### src/rtl/rgb_cmp_pkg.sv
// -----------------------------------------------------------------------------
// rgb_cmp_pkg
// Shared types for the RGB compare/PWM block:
//   state_e  : controller FSM states (IDLE, CAPTURE, SHOW)
//   result_e : compare result encoding driven on the result port
//   result_to_rgb() : maps a result to its {red, green, blue} channel select
// -----------------------------------------------------------------------------
package rgb_cmp_pkg;

  typedef enum logic [1:0] {
    IDLE    = 2'd0,
    CAPTURE = 2'd1,
    SHOW    = 2'd2
  } state_e;

  typedef enum logic [1:0] {
    RES_NONE = 2'b00,
    RES_LT   = 2'b01,
    RES_EQ   = 2'b10,
    RES_GT   = 2'b11
  } result_e;

  // One-hot {red, green, blue}; RES_NONE selects nothing so the LEDs stay dark.
  function automatic logic [2:0] result_to_rgb(input result_e res);
    logic [2:0] sel;
    sel = 3'b000;
    case (res)
      RES_LT:  sel = 3'b100;
      RES_EQ:  sel = 3'b010;
      RES_GT:  sel = 3'b001;
      default: sel = 3'b000;
    endcase
    return sel;
  endfunction

endpackage

### src/rtl/rgb_compare_pwm_pwm_gen.sv
// -----------------------------------------------------------------------------
// pwm_gen
// Free-running PWM_BITS counter with synchronous clear and count enable.
//   clk, rst_n : clock, asynchronous active-low reset
//   clr_i      : synchronous clear of the counter (wins over en_i)
//   en_i       : advance the counter by one, wrapping modulo 2^PWM_BITS
//   duty_i     : brightness threshold
//   on_o       : cnt < duty_i (combinational from the counter register)
// -----------------------------------------------------------------------------
module pwm_gen #(
  parameter int PWM_BITS = 8
) (
  input  logic                clk,
  input  logic                rst_n,
  input  logic                clr_i,
  input  logic                en_i,
  input  logic [PWM_BITS-1:0] duty_i,
  output logic                on_o
);

  logic [PWM_BITS-1:0] cnt_q;
  logic [PWM_BITS-1:0] cnt_d;

  always_comb begin
    cnt_d = cnt_q;
    if (clr_i)     cnt_d = '0;
    else if (en_i) cnt_d = cnt_q + 1'b1;  // natural wrap at 2^PWM_BITS
  end

  // NOTE: state registers use non-blocking (<=) so every flop samples the
  // pre-edge values of its inputs regardless of process ordering.
  always_ff @(posedge clk or negedge rst_n) begin
    if (!rst_n) cnt_q <= '0;
    else        cnt_q <= cnt_d;
  end

  // duty = 0 never fires; duty = max misses only the cnt = max cycle.
  assign on_o = (cnt_q < duty_i);

endmodule

### src/rtl/rgb_compare_pwm.sv
// -----------------------------------------------------------------------------
// rgb_compare_pwm
// Samples two unsigned operands on a start strobe, classifies them as
// less/equal/greater, then drives exactly one RGB LED with a PWM waveform of
// programmable brightness for HOLD_CYCLES cycles.
//
// Ports:
//   clk, rst_n      : clock, asynchronous active-low reset
//   start           : request, honoured only in IDLE
//   a, b [WIDTH]    : unsigned operands, sampled with start
//   duty [PWM_BITS] : brightness, sampled with start
//   red/green/blue  : registered PWM-gated LED outputs (a<b / a==b / a>b)
//   result [2]      : 00 none, 01 less, 10 equal, 11 greater; held in IDLE
//   busy            : high in CAPTURE and SHOW
//
// Build option: define RGB_CMP_BLINK_EN to additionally gate green with a
// blink phase of BLINK_PERIOD cycles on / BLINK_PERIOD cycles off, counted
// from SHOW entry. Without it green is steady PWM and no blink logic exists.
// -----------------------------------------------------------------------------
module rgb_compare_pwm
  import rgb_cmp_pkg::*;
#(
  parameter int WIDTH        = 4,
  parameter int PWM_BITS     = 8,
  parameter int HOLD_CYCLES  = 1024,
  parameter int BLINK_PERIOD = 256
) (
  input  logic                clk,
  input  logic                rst_n,
  input  logic                start,
  input  logic [WIDTH-1:0]    a,
  input  logic [WIDTH-1:0]    b,
  input  logic [PWM_BITS-1:0] duty,
  output logic                red,
  output logic                green,
  output logic                blue,
  output logic [1:0]          result,
  output logic                busy
);

  // Hold counter runs 0 .. HOLD_CYCLES-1.
  localparam int HOLD_W = (HOLD_CYCLES > 1) ? $clog2(HOLD_CYCLES) : 1;

  if (WIDTH < 1)        begin : g_bad_width $error("WIDTH must be >= 1"); end
  if (HOLD_CYCLES < 1)  begin : g_bad_hold  $error("HOLD_CYCLES must be >= 1"); end
  if (BLINK_PERIOD < 1) begin : g_bad_blink $error("BLINK_PERIOD must be >= 1"); end

  state_e              state_q,  state_d;
  logic [WIDTH-1:0]    a_q,      a_d;
  logic [WIDTH-1:0]    b_q,      b_d;
  logic [PWM_BITS-1:0] duty_q,   duty_d;
  result_e             result_q, result_d;
  logic [HOLD_W-1:0]   hold_q,   hold_d;
  logic [2:0]          led_q,    led_d;

  logic    pwm_clr;
  logic    pwm_en;
  logic    pwm_on;
  logic    hold_last;
  result_e cmp_res;
  logic [2:0] blink_mask;

  pwm_gen #(
    .PWM_BITS (PWM_BITS)
  ) u_pwm_gen (
    .clk    (clk),
    .rst_n  (rst_n),
    .clr_i  (pwm_clr),
    .en_i   (pwm_en),
    .duty_i (duty_q),
    .on_o   (pwm_on)
  );

  assign cmp_res   = (a_q < b_q)  ? RES_LT :
                     (a_q == b_q) ? RES_EQ : RES_GT;
  assign hold_last = (hold_q == HOLD_W'(HOLD_CYCLES - 1));

`ifdef RGB_CMP_BLINK_EN
  logic blink_on;
  // Phase 1 for hold counts [0, P), 0 for [P, 2P), repeating.
  assign blink_on   = ((32'(hold_q) / BLINK_PERIOD) % 2) == 0;
  assign blink_mask = {1'b1, blink_on, 1'b1};
`else
  assign blink_mask = 3'b111;
`endif

  // NOTE: every signal written here gets a default first, so no path leaves
  // it unassigned and no latch is inferred.
  always_comb begin
    state_d  = state_q;
    a_d      = a_q;
    b_d      = b_q;
    duty_d   = duty_q;
    result_d = result_q;
    hold_d   = hold_q;
    led_d    = 3'b000;
    pwm_clr  = 1'b0;
    pwm_en   = 1'b0;

    case (state_q)
      IDLE: begin
        if (start) begin
          a_d     = a;
          b_d     = b;
          duty_d  = duty;
          state_d = CAPTURE;
        end
      end

      CAPTURE: begin
        result_d = cmp_res;
        hold_d   = '0;
        pwm_clr  = 1'b1;
        state_d  = SHOW;
      end

      SHOW: begin
        pwm_en = 1'b1;
        if (hold_last) begin
          // LEDs register 0 on the same edge the FSM lands in IDLE.
          hold_d  = '0;
          state_d = IDLE;
        end else begin
          hold_d = hold_q + 1'b1;
          led_d  = result_to_rgb(result_q) & {3{pwm_on}} & blink_mask;
        end
      end

      default: state_d = IDLE;
    endcase
  end

  always_ff @(posedge clk or negedge rst_n) begin
    if (!rst_n) begin
      state_q  <= IDLE;
      a_q      <= '0;
      b_q      <= '0;
      duty_q   <= '0;
      result_q <= RES_NONE;
      hold_q   <= '0;
      led_q    <= 3'b000;
    end else begin
      state_q  <= state_d;
      a_q      <= a_d;
      b_q      <= b_d;
      duty_q   <= duty_d;
      result_q <= result_d;
      hold_q   <= hold_d;
      led_q    <= led_d;
    end
  end

  assign {red, green, blue} = led_q;
  assign result             = result_q;
  assign busy               = (state_q != IDLE);

endmodule

### config.mk
export PLATFORM = ihp-sg13g2
export DESIGN_NAME = rgb_compare_pwm
export DESIGN_NICKNAME = d
export VERILOG_FILES = /design/src/rtl/rgb_cmp_pkg.sv /design/src/rtl/rgb_compare_pwm_pwm_gen.sv /design/src/rtl/rgb_compare_pwm.sv
export SDC_FILE = /design/constraint.sdc
export NUM_CORES = 1
export LEC_CHECK = 0
export BUFFER_PORTS_ARGS = -buffer_cell sg13g2_buf_2
export CAP_MARGIN = 30
export CELL_PAD_IN_SITES_DETAIL_PLACEMENT = 0
export CELL_PAD_IN_SITES_GLOBAL_PLACEMENT = 1
export CORE_MARGIN = 24
export CORE_UTILIZATION = 45
export CTS_CLUSTER_SIZE = 4
export DETAILED_ROUTE_END_ITERATION = 8
export PLACE_DENSITY = 0.85
export SETUP_SLACK_MARGIN = 0.15
export SYNTH_ARGS = -nofsm -noshare
export SYNTH_HDL_FRONTEND = slang
export SYNTH_SLANG_ARGS = --single-unit
### constraint.sdc
create_clock -name clk -period 1.2 [get_ports clk]
set_input_delay 0.12 -clock clk [delete_from_list [all_inputs] [get_ports clk]]
set_output_delay 0.12 -clock clk [all_outputs]
set_load 0.02 [all_outputs]
# --- After elaboration in Yosys (flattened, before gate mapping) ---
# Index checks and enable logic that the tools add are counted.
totals:
  register_bits: 41
  inputBits: 19
  word_cells: 44
  out_inout_bits: 6
classes:
  n_bitwise: 1
  reduce_logical: 6
  n_lt_le_gt_ge: 2
  n_eq_ne: 9
  n_mux: 16
  add_sub_neg: 2
ops:
  columns: ["op", "count"]
  rows:
  - ["case mux 10 bit (2 select lines)", 1]
  - ["2-to-1 mux 8 bit", 2]
  - ["2-to-1 mux 3 bit", 4]
  - ["adder 10 x 1 -> 10 bit, second input constant", 1]
  - ["equality test 10 bit, second input constant", 1]
  - ["2-to-1 mux 10 bit", 1]
  - ["case mux 3 bit (3 select lines)", 1]
  - ["adder 8 x 1 -> 8 bit, second input constant", 1]
  - ["< comparator 8 bit", 1]
  - ["equality test 2 bit, second input constant", 3]
  - ["2-to-1 mux 2 bit", 3]
  - ["case mux 2 bit (3 select lines)", 1]
  - ["nonzero test 2 bit", 3]
  - ["equality test 2 x 1 -> 1 bit, second input constant", 2]
  - ["equality test 4 bit", 1]
  - ["< comparator 4 bit", 1]
  - ["inequality test 2 bit, second input constant", 2]
  - ["AND reduction 2 bit", 2]
  - ["bitwise AND 3 bit", 1]
  - ["2-to-1 mux 1 bit", 3]
  - ["zero test 2 bit", 1]

# --- Logic depth before layout (Yosys ltp) ---
# Gate-level depths: netlist (run 1).
logic_depth:
  ltp_word: 7
  ltp_mapped: 7
  depth_no_buf: 5

# --- Modules after synthesis ---
# A second synthesis (run 1) with hierarchy kept.
unflattened:
  hier_cells: 195
  hier_area_um2: 3603.4
modules_own_cells:
  columns: ["mod", "seq_area_each_um2", "n_inst", "area_each_um2", "cells_per_inst"]
  rows:
  - ["rgb_compare_pwm", 1616.6, 1, 2757.9, 140]
  - ["pwm_gen", 391.9, 1, 845.5, 55]

# --- Worst setup path before layout (run 1) ---
# OpenSTA, ideal clock, no wires.
synth_path:
  path_kind: "register -> register"
  from: "register u_pwm_gen.cnt_q[2]"
  to: "register u_pwm_gen.cnt_q[6]"
  arrival_time_ns: 0.815
  path_buffers: 0
  required_ns: 1.072
  path_stages_with_launch: 6
  setup_time_ns: 0.128
  synth_period_minus_slack_ns: 0.943
  setup_slack_ns: 0.257
  path_cell_list: "dfrbpq_1 and4_2 and3_2 nand2_2 xor2_1 o21ai_1"
synth_between:
  elab_chain_cells: 3
synth_rtl:
  columns: ["element", "line_no", "rtl"]
  rows:
  - ["start, declared", "rgb_compare_pwm_pwm_gen.sv:21", "logic [PWM_BITS-1:0] cnt_q;"]
  - ["start signal, assigned", "rgb_compare_pwm_pwm_gen.sv:34", "else cnt_q <= cnt_d;"]
  - ["adder 8 x 1 -> 8 bit", "rgb_compare_pwm_pwm_gen.sv:27", "else if (en_i) cnt_d = cnt_q + 1'b1;"]
  - ["2-to-1 mux 8 bit", "rgb_compare_pwm_pwm_gen.sv:27", null]
  - ["2-to-1 mux 8 bit", "rgb_compare_pwm_pwm_gen.sv:26", "if (clr_i) cnt_d = '0;"]
# Every way passes these cells. The select of a mux whose other input is x is not followed.
# A chain may end at the register's enable or synchronous reset.

# --- Worst setup path after layout (run 1) ---
layout_path:
  from: "register u_pwm_gen.cnt_q[1]"
  to: "register u_pwm_gen.cnt_q[6]"
# Same word-level chain as after synthesis.

==> results.md, run 1 <==
* Drt first pass iters at 4
* Max-slew headroom at 0.905
* Register area at 2020 sq um
* Actual slew at the worst max-slew pin at 0.239 ns
* Yosys cell types at 31
* Starting density of the core at 0.475
* Critical Path Sink Type: flip-flop
* Kind of critical path: reg -> reg
* Avg WL per Cell at 21.5 um
* Vias in the first global route at 1,584
* Detailed Place HPWL at 4360 um
* Worst Setup EP: u_pwm_gen.cnt_q[6]
* Remaining DRCs at 0
* DIE AREA at 19,400 sq um
* Sw power at 0.00113 W
* CTS Buf Count at 9
* Reg2Reg Depth at 5
* Status: finished, final reports clean
* Synthesized area per cell at 17.4 sq um
* GP Congestion at 0.468
* Max_cap viols at 0
* CTS Hold Bufs at 0
* Reg-to-Reg End: u_pwm_gen.cnt_q[6]
* Vias at 1,552
* Worst setup startpoint: u_pwm_gen.cnt_q[1]
* Clock sink count at 41
* Core Util, Final at 0.535
* Synth warn at 1
* Arrival @ worst endpoint at 1.10 ns
* Seq/Total Area, Yosys at 0.534
* Pins over their fanout limit at 0
* GRT Total Usage at 0.0430
* Tmin final at 0.995 ns
* Worst min path class: in -> reg
* Power per cell area at 1050 nW/um^2
* FILL cells at 436
* Port Buffers at 24
* Area grow syn2layout at 12.8%
* Most common cell after layout, fill and taps aside: dfrbpq_1
* First-pass GRT wire length at 9140 um
* Achievable clock frequency at 1.00 GHz
* Metal2 WL at 3160 um
* Via density at 5.77
* Clock Pin Slew Worst Setup and Hold Paths at 0.05 ns
* Switch share at 0.255
* Final Hold Vio Count at 0
* Final Power at 0.00445 W
* Largest net degree at the start of global routing at 9
* Initial antenna violation count at 0
* Footprint of the multi-input gates at 1560 sq um
* Syn_nets at 235
* Metal4 wire length at 76 um
* RR Startpoint: u_pwm_gen.cnt_q[1]
* Reg power frac at 0.619
* Clock Path Buffers at 2
* Placeable Area at 7930 sq um
* Metal3 Wirelength at 2550 um
* WP data required at 1.31 ns
* Worst vdd ir at 12.2 mV
* Final Skew at 0.00419 ns
* GRT overflow at 0
* Die Width at 139 um
* Iter 0 DRT Violations at 92
* N_diodes at 0
* CP startpoint kind: flip-flop
* Final Max Slew Viols at 0
* Leak pwr at 252 nW
* Comb power frac at 0.245
* IO Pins at 25
* FF-to-FF setup slack at 0.20 ns
* Post-Syn Instances at 216
* CTS tree: built
* Nets at 283
* Total Wirelength at 5780 um
* H-tree levels at 3
* Final setup violation count at 0
* Crit path max fanout at 6
* Latest clock arrival within the worst-skew pair at 0.23 ns
* Synth Register Bits at 41
* Clock root cell: buf_4
* Most frequent cells in the layout: dfrbpq_1 (36), buf_2 (27), inv_1 (23)
* Share of post-route cells with drive strength above 1 at 0.201
* Die height at 139 um
* Clk pwr share at 0.136
* Setup TNS at 0 ns
* Period utilization at 0.830
* Row count at 23
* Int Power at 0.00331 W
* Design area at 4240 sq um
* RSZ-0062 raised after global routing: yes
* ANT nets after route at 0
* Area after DPL at 4020 sq um
* Mapped Area at 3760 sq um
* Top_reg_cell synth: dfrbpq_1
* Tap Cells at 0
==> cells by family (layout without fill, tap and decap cells) <==
family | after synthesis | count (layout) | synth area share
AND/OR/NAND/NOR | 91 | 91 | 0.220
flip-flops | 41 | 41 | 0.534
buffers and inverters | 26 | 79 | 0.0540
multiplexers | 18 | 18 | 0.0868
AO/OA/AOI/OAI | 36 | 36 | 0.0897
XOR/XNOR | 4 | 4 | 0.0154
==> metrics by stage <==
stage,std cells,setup slack [ns],hold WS (ns)
2_1_floorplan,216,0.257,0.217
3_3_place_gp,249,0.201,0.298
3_5_place_dp,249,0.183,0.299
4_1_cts,265,0.168,0.0698
5_1_grt,269,0.128,0.0503
6_report,269,0.205,0.0775
==> state kept, by name, summed over array words and instances, names as in the netlist <==
register,flops
b_q,4
hold_q,10
duty_q,8
result,2
u_pwm_gen.cnt_q,8
led_q,3
a_q,4
state_q,2
==> cells in the mapped netlist (all sizes together), types with 2 or more instances <==
cell type	instances	area, sq um
dfrbpq	41	2010
a22oi	3	32.5
buf	8	98.0
nand3	21	191
nand4	7	76.2
o21ai	20	181
nand2	23	171
mux2	18	327
nand3b	2	25.4
nor3	11	114
nor2	10	79.8
a21oi	12	109
inv	18	105
xor2	3	43.5
nand2b	11	105
or2	2	18.1
==> final cells by class <==
cell class | count | area share
clock buffers | 9 | 0.0308
inverters | 18 | 0.0248
flip-flops and latches | 41 | 0.475
multi-input cells | 149 | 0.368
repair buffers | 45 | 0.0923
clock inverters | 7 | 0.00898
==> how the worst min path moves through the flow <==
stage          startpoint        end  cells past startpoint  slack (ns)
3_5_place_dp    result[0]   led_q[2]                      2        0.30
5_1_grt           duty[4]  duty_q[4]                      2        0.05
4_1_cts           duty[4]  duty_q[4]                      2        0.07
2_1_floorplan       rst_n     a_q[0]                      0        0.22
3_3_place_gp    result[1]   led_q[1]                      2        0.30
6_report             b[3]     b_q[3]                      2        0.08
==> repair_timing <==
item,CTS,global route
setup endpoints to repair,0,22
setup buffers,0,4
gates resized for setup,0,9
==> power by group through the flow <==
| stage | sequential (W) | combinational, W | clock (W) |
|---|---|---|---|
| finish | 0.00275 | 0.00109 | 0.000604 |
| detailed placement | 0.00277 | 0.00107 | 0 |
| global route | 0.00281 | 0.00122 | 0.000676 |
| global placement | 0.00276 | 0.00106 | 0 |
| CTS | 0.00275 | 0.00108 | 0.000617 |
| floorplan | 0.00271 | 0.000842 | 0 |
==> metal layers <==
layer,track usage,part of all wire,vias up
Metal1,-,-,882
Metal5,0,0,-
Metal2,0.109,0.55,658
Metal3,0.0676,0.44,12
Metal4,0,0.013,0
==> worst max-delay path, stage by stage (launching register included) <==
cell and delay (ns):
dfrbpq_1 0.24, and4_2 0.22, and3_2 0.17, nand2_2 0.06, xor2_1 0.10, o21ai_1 0.08
No activity file was read; power rests on OpenSTA's default activity.
==> run 2, diff against run 1 <==
ABC_AREA = 1   (was default)
CORE_UTILIZATION = 41   (was 45)
PLACE_DENSITY = 0.84   (was 0.85)
clock period = 0.8 ns   (was 1.2 ns; I/O delays follow)
==> run 2 against run 1 <==
  * The flow now finishes with violations (negative setup slack)
  * Via count up 12%
  * Core utilization up 10 points
  * Critical path type unchanged
  * Design area rose by 19%
==> results.md, run 2 <==
* Status: complete, but fails checks
* Failing checks: negative setup slack
* H-tree levels at 3 (unchanged)
* Tap Cells at 0 (unchanged)
* Latest clock arrival within the worst-skew pair at 0.23 ns (about the same)
* Row count at 23 (unchanged)
* FILL cells at 420 (-3.7%)
* Area after DPL at 4170 sq um (+3.8%)
* IO Pins at 25 (unchanged)
* Die height at 140 um (+0.28%)
* Vias in the first global route at 1,767 (+12%)
* Achievable clock frequency at 0.923 GHz (-8.1%)
* ANT nets after route at 0 (unchanged)
* Worst hold slack at 0.0124 ns (-0.0651 ns)
* GP Congestion at 0.482 (+3.0%)
* Kind of critical path: reg -> reg
* RSZ-0062 raised after global routing: yes
* Max-slew headroom at 0.905 (about the same)
* Worst min path class: in -> reg
* Synthesized area per cell at 16.4 sq um (-5.9%)
* Most common cell on crit path: nor2_2
* CP max stage cell: dfrbpq_2
* Iter 0 DRT Violations at 92 (unchanged)
* Fin cells at 340 (+26%)
* Cell taking the most area after synthesis: dfrbpq_1
* Leak pwr at 215 nW (-15%)
* Synth top area cells: dfrbpq_1 (58%), nand2_1 (6.3%), a21oi_1 (6.3%), nor2_1 (5.5%), inv_1 (4.2%)
* CP startpoint kind: flip-flop
* Largest register FFs at 10 (unchanged)
* Via density at 5.10 (-12%)
* Post-Syn Instances at 211 (-2.3%)
* Arrival @ worst endpoint at 1.20 ns (+0.10 ns)
* Synth cell count leaders: dfrbpq_1 (41), nand2_1 (30), inv_1 (27)
* Starting density of the core at 0.434 (-0.0407)
* Most frequent cells in the layout: buf_1 (69), buf_2 (32), dfrbpq_1 (28)
* Crit path largest cell delay at 0.20 ns (-0.04 ns)
* Port Buffers at 24 (unchanged)
* Power per cell area at 1590 nW/um^2 (+52%)
* Mapped Area at 3460 sq um (-8.1%)
* Placeable Area at 7970 sq um (+0.53%)
* Period utilization at 1.35 (+0.525)
* Final Max Slew Viols at 0 (unchanged)
* Top_reg_cell synth: dfrbpq_1
* GRT overflow at 0 (unchanged)
* Setup TNS at -4.74 ns (-4.74 ns)
* Initial antenna violation count at 0 (unchanged)
* Drt first pass iters at 4 (unchanged)
* Clock sink count at 41 (unchanged)
* Most flop-heavy register: hold_q
* Register area at 2030 sq um (+0.72%)
* Actual slew at the worst max-slew pin at 0.239 ns (+0.000516 ns)
* Detailed Place HPWL at 4580 um (+5.0%)
* Vias at 1,733 (+12%)
* Leading registers by flop count: hold_q x10, duty_q x8, u_pwm_gen.cnt_q x8
* Tmin final at 1.08 ns (+0.0882 ns)
* DP Cell Count at 295 (+18%)
* Footprint of the multi-input gates at 1470 sq um (-5.7%)
* Final Skew at 0.00528 ns (+0.00110 ns)
* Die Width at 140 um (+0.28%)
* Nets at 354 (+25%)
* Post-route setup slack at -0.284 ns (-0.488 ns)
* Yosys cell types at 24 (-23%)
* Core Util, Final at 0.635 (+0.100)
* Remaining DRCs at 0 (unchanged)
* DIE AREA at 19,600 sq um (+0.57%)
* Worst vdd ir at 17.7 mV (+44%)
* GRT Total Usage at 0.0497 (+0.00678)
* Synth Register Bits at 41 (unchanged)
* Total Wirelength at 7080 um (+22%)
* Crit path max fanout at 3 (-3)
* Clock root cell: buf_4
* Avg WL per Cell at 20.8 um (-3.2%)
* Seq/Total Area, Yosys at 0.581 (+0.0470)
* First-pass GRT wire length at 10,800 um (+18%)
* N_diodes at 0 (unchanged)
* Syn_nets at 230 (-2.1%)
* CTS tree: built
* Final setup violation count at 41 (+41)
* Final Hold Vio Count at 0 (unchanged)
* Synth warn at 1 (unchanged)
* Most common cell after layout, fill and taps aside: buf_1
* Clock Path Buffers at 2 (unchanged)
* Area grow syn2layout at 46.4%
* Critical path, cell by cell: inv_4, nor2_2, inv_4, nor2_2, inv_2, nor2_2, nand2_2, nor2_2, inv_2, nor2_2, buf_1, a21oi_1, nor2b_1
* Top-count cell post-synth: dfrbpq_1
* Largest net degree at the start of global routing at 9 (unchanged)
* Design area at 5060 sq um (+19%)
* Critical Path Sink Type: flip-flop
* Share of post-route cells with drive strength above 1 at 0.424 (+0.223)
* WP data required at 0.91 ns (-0.40 ns)
* Top cell type's share of synthesized area at 0.581 (+0.0470)
* Clock Pin Slew Worst Setup and Hold Paths at 0.04 ns (about the same)
* Max_cap viols at 0 (unchanged)
* CTS Buf Count at 9 (unchanged)
* Pins over their fanout limit at 0 (unchanged)
-- run 2: changes by cell type in the layout (fill, tap and decap cells not counted), sizes merged, moves of 9 or more --
cell	previous run	this run
a21oi	12	24
buf	54	124
inv	25	38
mux2	18	8
nand2	23	32
nand3	21	6
nor2	10	31
o21ai	20	7
-- run 2: cell families after synthesis --
kind of cell,count (synthesis),synth area share
simple gates,92,0.219
mux,8,0.0420
compound gates,35,0.0944
xor+xnor,1,0.00420
flops,41,0.581
buf+inv,34,0.0598
-- run 2: repair_timing --
action | 4_1_cts | 5_1_grt
cloned | 0 | 0
endpoints found under the setup margin | 43 | 44
hold buffers | 0 | 1
gates resized for setup | 57 | 42
hold endpoints to repair | 0 | 1
pin swaps | 6 | 11
setup buffers | 19 | 9
-- run 2: metrics by stage --
step                      total power [W]  setup WS [ns]
final                             0.00807         -0.284
after global routing              0.00853         -0.372
after CTS                         0.00760         -0.208
after detailed placement          0.00610         -0.234
after global placement            0.00604         -0.177
after floorplan                   0.00532         -0.224
-- run 2: report_power, final --
part,switching [W],internal [W],total [W]
clock,0.000483,0.000439,0.000922
combinational,0.00136,0.00165,0.00301
sequential,0.000312,0.00382,0.00413
-- run 2: worst max-delay path, delay by kind of cell, from the launching register on --
kind	cells	cell delay (ns)
flops	1	0.20
buf+inv	5	0.25
simple gates	7	0.48
compound gates	1	0.03
-- run 2: layer usage --
| metal | global-route usage | up-vias | wire, um |
|---|---|---|---|
| Metal1 | - | 961 | - |
| Metal2 | 0.138 | 743 | 4310 |
| Metal3 | 0.0691 | 29 | 2620 |
| Metal4 | 0 | 0 | 151 |
| Metal5 | 0 | - | 0 |
-- run 2: worst paths after layout --
check | depth (start not counted) | slack (ns) | from | end
min in group asynchronous | 2 | 0.19 | rst_n | result[0]
worst max-delay path | 13 | -0.28 | state_q[1] | u_pwm_gen.cnt_q[6]
worst min register to register | 1 | 0.31 | hold_q[8] | hold_q[8]
worst max register to register | 13 | -0.28 | state_q[1] | u_pwm_gen.cnt_q[6]
max in group asynchronous | 2 | 0.43 | rst_n | a_q[0]
worst min-delay path | 3 | 0.01 | b[1] | b_q[1]
-- run 2: layout make-up --
type                       count  share of cell area
timing repair buffer         116               0.233
inverter                      31              0.0416
sequential                    41               0.401
multi-input combinational    136               0.291
clock inverter                 7             0.00752
clock buffer                   9              0.0258
==> run 3, diff against run 2 <==
==> constraint.sdc (replaced) <==
create_clock -name clk -period 0.8 [get_ports clk]
set_input_delay 0.16 -clock clk [delete_from_list [all_inputs] [get_ports clk]]
set_output_delay 0.16 -clock clk [all_outputs]
set_load 0.02 [all_outputs]
==> run 3 against run 2 <==
  * The run still ends with negative setup slack unresolved
  * Sequential power is essentially flat
  * Clock power down 0.4%
  * Worst setup slack improved by 0.0090 ns
  * Sequential share of layout area rose by 1.1 points
  * Global-route usage fell by 0.24 points
  * Design area decreased by 2.8%
  * Clock skew up 0.00093 ns
  * Count of clock-buffer cells in the layout stayed put
  * Critical endpoint is now u_pwm_gen.cnt_q[5]
==> results.md, run 3 (synthesis results as in run 2) <==
* Critical Path Sink Type: flip-flop
* Avg WL per Cell at 19.7 um (-5.5%)
* Leak pwr at 222 nW (+3.2%)
* Period utilization at 1.34 (-0.0113)
* Actual slew at the worst max-slew pin at 0.181 ns (-0.0580 ns)
* DIE AREA at 19,600 sq um (unchanged)
* Final Hold Vio Count at 0 (unchanged)
* Remaining DRCs at 0 (unchanged)
* WP data required at 0.91 ns (about the same)
* GP Congestion at 0.482 (-0.12%)
* Total Wirelength at 6650 um (-6.0%)
* Reg2Reg Depth at 13 (unchanged)
* Final Max Slew Viols at 0 (unchanged)
* Achievable clock frequency at 0.931 GHz (+0.84%)
* Area grow syn2layout at 42.4%
* Arrival @ worst endpoint at 1.18 ns (-0.02 ns)
* Critical path, cell by cell: inv_4, nor2_2, inv_4, nor2_2, inv_2, nor2_2, nand2_2, nor2_2, inv_2, nor2_2, buf_1, buf_1, a21oi_2
* GRT Total Usage at 0.0474 (-0.00236)
* Crit path max fanout at 3 (unchanged)
* Row count at 23 (unchanged)
* Max_cap viols at 0 (unchanged)
* Most flop-heavy register: hold_q
* FF-to-FF setup slack at -0.27 ns (about the same)
* Worst min path class: in -> reg
* Core Util, Final at 0.618 (-0.0175)
* Design area at 4920 sq um (-2.8%)
* RSZ-0062 raised after global routing: yes
* Largest register FFs at 10 (unchanged)
* Vias at 1,697 (-2.1%)
* IO Pins at 25 (unchanged)
* Worst vdd ir at 11.0 mV (-38%)
* Post-route setup slack at -0.275 ns (+0.00904 ns)
* Detailed Place HPWL at 4580 um (about the same)
* Die height at 140 um (unchanged)
* DP Cell Count at 295 (unchanged)
* Vias in the first global route at 1,728 (-2.2%)
* Tmin final at 1.07 ns (-0.00904 ns)
* DP Worst Slack at -0.233 ns (+0.000963 ns)
* Worst setup startpoint: state_q[1]
* Share of post-route cells with drive strength above 1 at 0.376 (-0.0478)
* CP startpoint kind: flip-flop
* Crit path largest cell delay at 0.20 ns (about the same)
* Placeable Area at 7970 sq um (unchanged)
* Clock Pin Slew Worst Setup and Hold Paths at 0.05 ns (about the same)
* Die Width at 140 um (unchanged)
* Leading registers by flop count: hold_q x10, duty_q x8, u_pwm_gen.cnt_q x8
* FILL cells at 424 (+0.95%)
* Port Buffers at 24 (unchanged)
* Via density at 5.02 (-1.5%)
* Final Skew at 0.00622 ns (+0.000934 ns)
* CTS Buf Count at 9 (unchanged)
* Failing checks: negative setup slack
* Clock sink count at 41 (unchanged)
* Nets at 352 (-0.56%)
* Latest clock arrival within the worst-skew pair at 0.23 ns (about the same)
* Drt first pass iters at 4 (unchanged)
* CTS tree: built
* Reg-to-Reg End: u_pwm_gen.cnt_q[5]
* Clock Path Buffers at 2 (unchanged)
* Clock root cell: buf_4
* N_diodes at 0 (unchanged)
* GRT overflow at 0 (unchanged)
* Kind of critical path: reg -> reg
* Area after DPL at 4180 sq um (about the same)
* RR Startpoint: state_q[1]
* Most frequent cells in the layout: buf_1 (74), dfrbpq_1 (28), buf_2 (27)
* Worst Setup EP: u_pwm_gen.cnt_q[5]
* Tap Cells at 0 (unchanged)
* First-pass GRT wire length at 10,300 um (-4.3%)
* Iter 0 DRT Violations at 59 (-36%)
* Final Power at 0.00775 W (-4.0%)
* Pins over their fanout limit at 0 (unchanged)
* Max-slew headroom at 0.928 (+0.0231)
* CP max stage cell: dfrbpq_2
* Most common cell on crit path: nor2_2
* Largest net degree at the start of global routing at 9 (unchanged)
* H-tree levels at 3 (unchanged)
* Fin cells at 338 (-0.59%)
* Final setup violation count at 41 (unchanged)
* ANT nets after route at 0 (unchanged)
* Initial antenna violation count at 0 (unchanged)
* Power per cell area at 1570 nW/um^2 (-1.3%)
* Hold_sp: b[1]
* Status: complete, but fails checks
* Most common cell after layout, fill and taps aside: buf_1
* Starting density of the core at 0.434 (unchanged)
-- run 3: metal layers --
metal / routed length (um) / GRT usage / share of wire / vias to the layer above
Metal1: - / - / - / 955
Metal2: 3910 / 0.126 / 0.59 / 717
Metal3: 2570 / 0.0698 / 0.39 / 25
Metal4: 161 / 0 / 0.024 / 0
Metal5: 0 / 0 / 0 / -
-- run 3: layout make-up --
type | count | area [sq um] | area share
inverter | 31 | 207 | 0.0420
sequential | 41 | 2030 | 0.413
clock buffer | 9 | 131 | 0.0265
clock inverter | 7 | 38.1 | 0.00774
timing repair buffer | 114 | 1090 | 0.221
multi-input combinational | 136 | 1430 | 0.290
-- run 3: critical path: cells and delay by family (launching register included) --
kind / cells / cell delay, ns
and+or+nand+nor: 6 / 0.41
buffers and inverters: 6 / 0.32
DFF: 1 / 0.20
AOI/OAI and AO/OA: 1 / 0.03
-- run 3: timing repair --
| action | 4_1_cts | 5_1_grt |
|---|---|---|
| hold buffers | 0 | 0 |
| gates cloned | 0 | 0 |
| setup buffers | 17 | 10 |
| setup endpoints to repair | 47 | 47 |
| pin swaps | 12 | 8 |
| gates resized for setup | 37 | 44 |
-- run 3: power by group --
part / switching (W) / internal [W]
logic: 0.00124 / 0.00147
registers: 0.000301 / 0.00382
clock network: 0.000479 / 0.000439
total: 0.00202 / 0.00572
-- run 3: per-stage QoR --
step / hold slack, ns / setup TNS (ns)
after floorplan: 0.257 / -1.06
final: 0.0999 / -6.08
after detailed placement: 0.280 / -3.45
after CTS: 0.0945 / -4.41
after global placement: 0.274 / -3.31
after global routing: 0.0831 / -8.29
-- run 3: how the worst min path moves through the flow --
stage	slack (ns)	to	cells past startpoint
6_report	0.1	b_q[1]	3
5_1_grt	0.08	b_q[3]	3
4_1_cts	0.09	b_q[1]	3
3_5_place_dp	0.28	hold_q[8]	1
3_3_place_gp	0.27	hold_q[8]	1
2_1_floorplan	0.26	a_q[0]	0
